### src/rtl/config_frame_pkg.sv
// Shared definitions for the configuration frame writer: header layout,
// opcodes and the writer's state encoding.
package config_frame_pkg;

  localparam logic [7:0] OP_NOP         = 8'h00;
  localparam logic [7:0] OP_WRITE_FRAME = 8'h01;

  // Header fields are byte-wide; positions are the LSB of each field.
  localparam int FIELD_W    = 8;
  localparam int OPCODE_LSB = 24;
  localparam int COLUMN_LSB = 16;
  localparam int FRAME_LSB  = 8;

  typedef enum logic [1:0] {
    HEADER  = 2'd0,
    PAYLOAD = 2'd1,
    DONE    = 2'd2
  } state_e;

endpackage

### src/rtl/frame_strobe_decoder.sv
// Maps a (column, frame) pair onto one bit of the flattened frame-strobe
// bus. Purely combinational; the parent registers the result.
module frame_strobe_decoder #(
  parameter int NUM_COLS           = 16,
  parameter int MAX_FRAMES_PER_COL = 20,
  parameter int IDX_W              = $clog2(NUM_COLS * MAX_FRAMES_PER_COL)
) (
  input  logic [IDX_W-1:0]                           col_i,
  input  logic [IDX_W-1:0]                           frame_i,
  input  logic                                       en_i,
  output logic [NUM_COLS*MAX_FRAMES_PER_COL-1:0]     strobe_o
);

  localparam int                NUM_STROBES = NUM_COLS * MAX_FRAMES_PER_COL;
  localparam logic [IDX_W-1:0]  FRAMES      = IDX_W'(MAX_FRAMES_PER_COL);

  logic [IDX_W-1:0] idx;

  assign idx = col_i * FRAMES + frame_i;

  // NOTE: strobe_o gets a default before the loop so every path assigns it;
  // without that, a purely combinational block would infer latches.
  always_comb begin
    strobe_o = '0;
    for (int i = 0; i < NUM_STROBES; i++) begin
      if (en_i && idx == IDX_W'(i)) strobe_o[i] = 1'b1;
    end
  end

endmodule

### src/rtl/config_frame_writer.sv
// Parses configuration headers from the upstream word stream, assembles
// NUM_ROWS payload words into a frame and strobes it into the fabric.
module config_frame_writer
  import config_frame_pkg::*;
#(
  parameter int NUM_ROWS           = 16,
  parameter int NUM_COLS           = 16,
  parameter int MAX_FRAMES_PER_COL = 20
) (
  input  logic                                   clk,
  input  logic                                   reset,
  input  logic [31:0]                            word_in,
  input  logic                                   word_strobe,
  input  logic                                   config_done,
  output logic [NUM_ROWS*32-1:0]                 frame_data,
  output logic [NUM_COLS*MAX_FRAMES_PER_COL-1:0] frame_strobe,
  output logic                                   busy,
  output logic                                   header_error,
  output logic [15:0]                            frame_count
);

  localparam int NUM_STROBES = NUM_COLS * MAX_FRAMES_PER_COL;
  localparam int IDX_W       = (NUM_STROBES > 1) ? $clog2(NUM_STROBES) : 1;
  localparam int CNT_W       = (NUM_ROWS > 1) ? $clog2(NUM_ROWS) : 1;
  localparam logic [CNT_W-1:0] LAST_WORD = CNT_W'(NUM_ROWS - 1);

  state_e                        state_q, state_d;
  logic [CNT_W-1:0]              word_cnt_q, word_cnt_d;
  logic [IDX_W-1:0]              col_q, col_d;
  logic [IDX_W-1:0]              frame_q, frame_d;
  logic [NUM_ROWS-1:0][31:0]     buf_q, buf_d;
  logic [NUM_ROWS-1:0][31:0]     frame_data_q, frame_data_d;
  logic [NUM_STROBES-1:0]        frame_strobe_q, frame_strobe_d;
  logic                          busy_q, busy_d;
  logic                          header_error_q, header_error_d;
  logic [15:0]                   frame_count_q, frame_count_d;

  logic [FIELD_W-1:0]            hdr_opcode, hdr_col, hdr_frame;
  logic                          hdr_write_ok;
  logic                          frame_complete;
  logic [NUM_STROBES-1:0]        strobe_dec;

  assign hdr_opcode = word_in[OPCODE_LSB +: FIELD_W];
  assign hdr_col    = word_in[COLUMN_LSB +: FIELD_W];
  assign hdr_frame  = word_in[FRAME_LSB  +: FIELD_W];

  assign hdr_write_ok = (hdr_opcode == OP_WRITE_FRAME)
                     && (int'(hdr_col)   < NUM_COLS)
                     && (int'(hdr_frame) < MAX_FRAMES_PER_COL);

  // config_done takes priority, so a word arriving with it never completes.
  assign frame_complete = (state_q == PAYLOAD) && word_strobe && !config_done
                       && (word_cnt_q == LAST_WORD);

  frame_strobe_decoder #(
    .NUM_COLS           (NUM_COLS),
    .MAX_FRAMES_PER_COL (MAX_FRAMES_PER_COL),
    .IDX_W              (IDX_W)
  ) u_strobe_dec (
    .col_i    (col_q),
    .frame_i  (frame_q),
    .en_i     (frame_complete),
    .strobe_o (strobe_dec)
  );

  always_comb begin
    state_d        = state_q;
    word_cnt_d     = word_cnt_q;
    col_d          = col_q;
    frame_d        = frame_q;
    buf_d          = buf_q;
    frame_data_d   = frame_data_q;
    frame_strobe_d = '0;
    header_error_d = header_error_q;
    frame_count_d  = frame_count_q;

    if (config_done) begin
      state_d = DONE;
    end else begin
      unique case (state_q)
        HEADER: begin
          if (word_strobe) begin
            if (hdr_write_ok) begin
              state_d    = PAYLOAD;
              col_d      = IDX_W'(hdr_col);
              frame_d    = IDX_W'(hdr_frame);
              word_cnt_d = '0;
            end else if (hdr_opcode != OP_NOP) begin
              header_error_d = 1'b1;
            end
          end
        end
        PAYLOAD: begin
          if (word_strobe) begin
            // First payload word lands in the top row, last in row 0.
            buf_d[LAST_WORD - word_cnt_q] = word_in;
            if (word_cnt_q == LAST_WORD) begin
              frame_data_d    = buf_q;
              frame_data_d[0] = word_in;
              frame_strobe_d  = strobe_dec;
              if (frame_count_q != 16'hFFFF) frame_count_d = frame_count_q + 16'd1;
              state_d = HEADER;
            end else begin
              word_cnt_d = word_cnt_q + CNT_W'(1);
            end
          end
        end
        DONE:    state_d = DONE;
        default: state_d = HEADER;
      endcase
    end

    busy_d = (state_d == PAYLOAD);
  end

  // NOTE: sequential state is updated with non-blocking assignments only, so
  // every flop samples the pre-edge value of every other flop.
  always_ff @(posedge clk) begin
    if (reset) begin
      state_q        <= HEADER;
      word_cnt_q     <= '0;
      col_q          <= '0;
      frame_q        <= '0;
      frame_data_q   <= '0;
      frame_strobe_q <= '0;
      busy_q         <= 1'b0;
      header_error_q <= 1'b0;
      frame_count_q  <= '0;
    end else begin
      state_q        <= state_d;
      word_cnt_q     <= word_cnt_d;
      col_q          <= col_d;
      frame_q        <= frame_d;
      frame_data_q   <= frame_data_d;
      frame_strobe_q <= frame_strobe_d;
      busy_q         <= busy_d;
      header_error_q <= header_error_d;
      frame_count_q  <= frame_count_d;
    end
  end

  // NOTE: the assembly buffer is deliberately left out of reset: every row is
  // rewritten before a frame can complete, so its contents are never exposed.
  always_ff @(posedge clk) begin
    buf_q <= buf_d;
  end

  assign frame_data   = frame_data_q;
  assign frame_strobe = frame_strobe_q;
  assign busy         = busy_q;
  assign header_error = header_error_q;
  assign frame_count  = frame_count_q;

endmodule

### config.mk
export PLATFORM = asap7
export DESIGN_NAME = config_frame_writer
export DESIGN_NICKNAME = d
export VERILOG_FILES = /design/src/rtl/config_frame_pkg.sv /design/src/rtl/frame_strobe_decoder.sv /design/src/rtl/config_frame_writer.sv
export SDC_FILE = /design/constraint.sdc
export NUM_CORES = 2
export LEC_CHECK = 0
export BUFFER_PORTS_ARGS = -buffer_cell BUFx2_ASAP7_75t_R
export CAP_MARGIN = 20
export CORE_MARGIN = 2
export CORE_UTILIZATION = 57
export CORNER = BC
export CTS_CLUSTER_DIAMETER = 20
export DETAILED_ROUTE_END_ITERATION = 6
export PLACE_DENSITY = 0.77
export REMOVE_ABC_BUFFERS = 1
export SETUP_SLACK_MARGIN = 10.0
export SKIP_CTS_REPAIR_TIMING = 1
export SYNTH_ARGS = -nofsm -noshare
export SYNTH_HDL_FRONTEND = slang
export SYNTH_HIERARCHICAL = 1
export SYNTH_MINIMUM_KEEP_SIZE = 0
export SYNTH_SLANG_ARGS = --single-unit
### constraint.sdc
# times in ps, capacitances in fF
create_clock -name clk -period 405 [get_ports clk]
set_input_delay 0 -clock clk [delete_from_list [all_inputs] [get_ports clk]]
set_output_delay 0 -clock clk [all_outputs]
set_load 2 [all_outputs]
==> run summary <==
Fmax - 2480 MHz
Synth warnings - 33
GRT overflow - 0
synthesized area - 744 um^2
first-pass GRT wire length - 26,300 um
syn avg cell area - 0.133 um^2
n_diodes - 0
Relative slew margins - -0.141
share of cells above drive strength 1 - 0.418
Post-Route WL - 18,700 um
Reg area - 394 um^2
DRC Markers - 0
worst min path class - input port to flop
Leak - 577 nW
endpoints failing setup - 0
DIE WIDTH - 40.1 um
worst vdd ir - 0.00501 V
Crit Path Category - flop to flop
Critical Path RT - 469 ps
outcome - complete, but fails checks
footprint of the multi-input gates - 275 um^2
fin util - 0.647
drt initial violations - 1,693
final antenna-violating net count - 0
routed vias/inst - 7.47
synthesized instance count - 5,590
Via Count - 50,500
critical path's slowest cell - OR5x2
Post-Place Cells - 6,448
Worst-Skew Late Latency - 80 ps
I/O Buffers - 885
final hold vios - 0
drt wl/cell - 2.77 um
Finished Layout Cells - 6,759
initial core utilization - 0.574
Die Ht - 40.1 um
Slew Viols, Final - 65
Arrival @ worst endpoint - 468 ps
CTS Buf Count - 67
Max Cap Viol - 0
FF-to-FF setup slack - 2 ps
Power Density - 10,700 nW/um^2
CTS tree - built
Setup TNS - 0 ps
clock-pin slew on the worst setup and hold paths - 26 ps
clk buf depth - 3
CP Max Fanout - 153
RSZ-0062 raised after global routing - no
DP Area - 795 um^2
slew at the pin closest to its max-slew limit - 365 ps
Final min period - 403 ps
failing checks - max-slew violations
CP cell instances - OR4x1 > OR5x2 > BUFx6f > NOR2x2 > BUFx24 > AND2x2
Startpoint Class - flop
Final Cycle Share - 0.996
clock sink total - 1,350
GRT Resource Usage Total - 0.129
core area - 1300 um^2
Root Buffer - BUFx8
CP peak stage delay - 46 ps
largest net degree at the start of global routing - 173
routability congestion estimate - 0.574
Post-DP HPWL - 12,700 um
worst-case clock skew - 8.32 ps
Layout area overhead - 12.6%
Layout Nets - 6,416
H-tree depth - 3
Filler cells - 6,313
vias in the first global route - 42,600
IO Pins - 886
Die ar. - 1610 um^2
Core Rows - 133
design area - 838 um^2
CP Capture Type - flop
DRT Pass-1 Iters - 4
## cell type report
class                      instances  share of cell area
clock buffer                     103              0.0314
clock inverter                    18             0.00317
timing repair buffer            1169               0.107
inverter                         931              0.0487
tie                                1           0.0000522
multi-input combinational       2854               0.329
tap                              333              0.0116
sequential                      1350               0.470
## sequential cells by signal, summed over array words and instances, names as in the netlist
name          cells
word_cnt_q        4
frame_count      16
frame_q           8
frame_data      512
buf_q           480
frame_strobe    320
col_q             7
state_q           2
header_error      1
## metrics by stage
stage / hold slack, ps / total power [mW] / setup WS [ps]
finish: 3.77 / 8.96 / 1.69
global placement: 27.2 / 5.47 / 19.3
CTS: -65.3 / 8.93 / 17.8
detailed placement: 28.5 / 5.47 / 16.9
global route: 1.26 / 9.09 / 10.4
floorplan: -5.27 / 5.39 / -3552
## power by group
group	leakage (nW)	switching, mW	internal, mW
clock	27.5	1.79	1.84
sequential	207	0.0405	5.05
combinational	342	0.134	0.107
total	577	1.96	7.00
## critical path: cells and delay by family (launching register included)
kind,cells,cell delay (ps)
buffers and inverters,2,72
flip-flops,1,39
AND/OR/NAND/NOR,4,154
## layer usage
layer | vias to the layer above | track usage | wire, um
M7 | - | 0 | 0
M6 | 0 | 0 | 3
M5 | 2 | 0.0306 | 670
M4 | 543 | 0.0546 | 2790
M3 | 3683 | 0.248 | 8550
M2 | 27200 | 0.302 | 6720
M1 | 19100 | - | -
## layout by cell type, fill, tap and decap left out, types with 4 or more instances in the layout
cell type and count:
BUFx8 9, INVx1 928, BUFx16f 61, AO21x1 183, OA211x2 529, BUFx2 1077
BUFx12 5, BUFx4f 17, AND3x1 240, AND5x1 6, BUFx3 73, OR5x1 7
OA21x2 308, OR3x1 16, INVx3 9, AND4x2 7, AND4x1 18, OR2x2 38
BUFx24 7, XNOR2x2 12, AND2x2 384, DFFHQNx1 1350, XOR2x2 5, AOI21x1 4
FAx1 6, OR4x1 20, BUFx6f 23, NOR2x1 142, OAI21x1 14, AND3x2 101
NAND2x1 802
## path summary, 6_finish.rpt
kind                       from          endpoint  cells after the start
setup / recovery  word_cnt_q[1]  frame_strobe[70]                      6
hold / removal       word_in[6]        buf_q[390]                      6
setup reg to reg  word_cnt_q[1]  frame_strobe[70]                      6
hold reg to reg      buf_q[154]   frame_data[154]                      2
No activity file was read; power rests on OpenSTA's default activity.
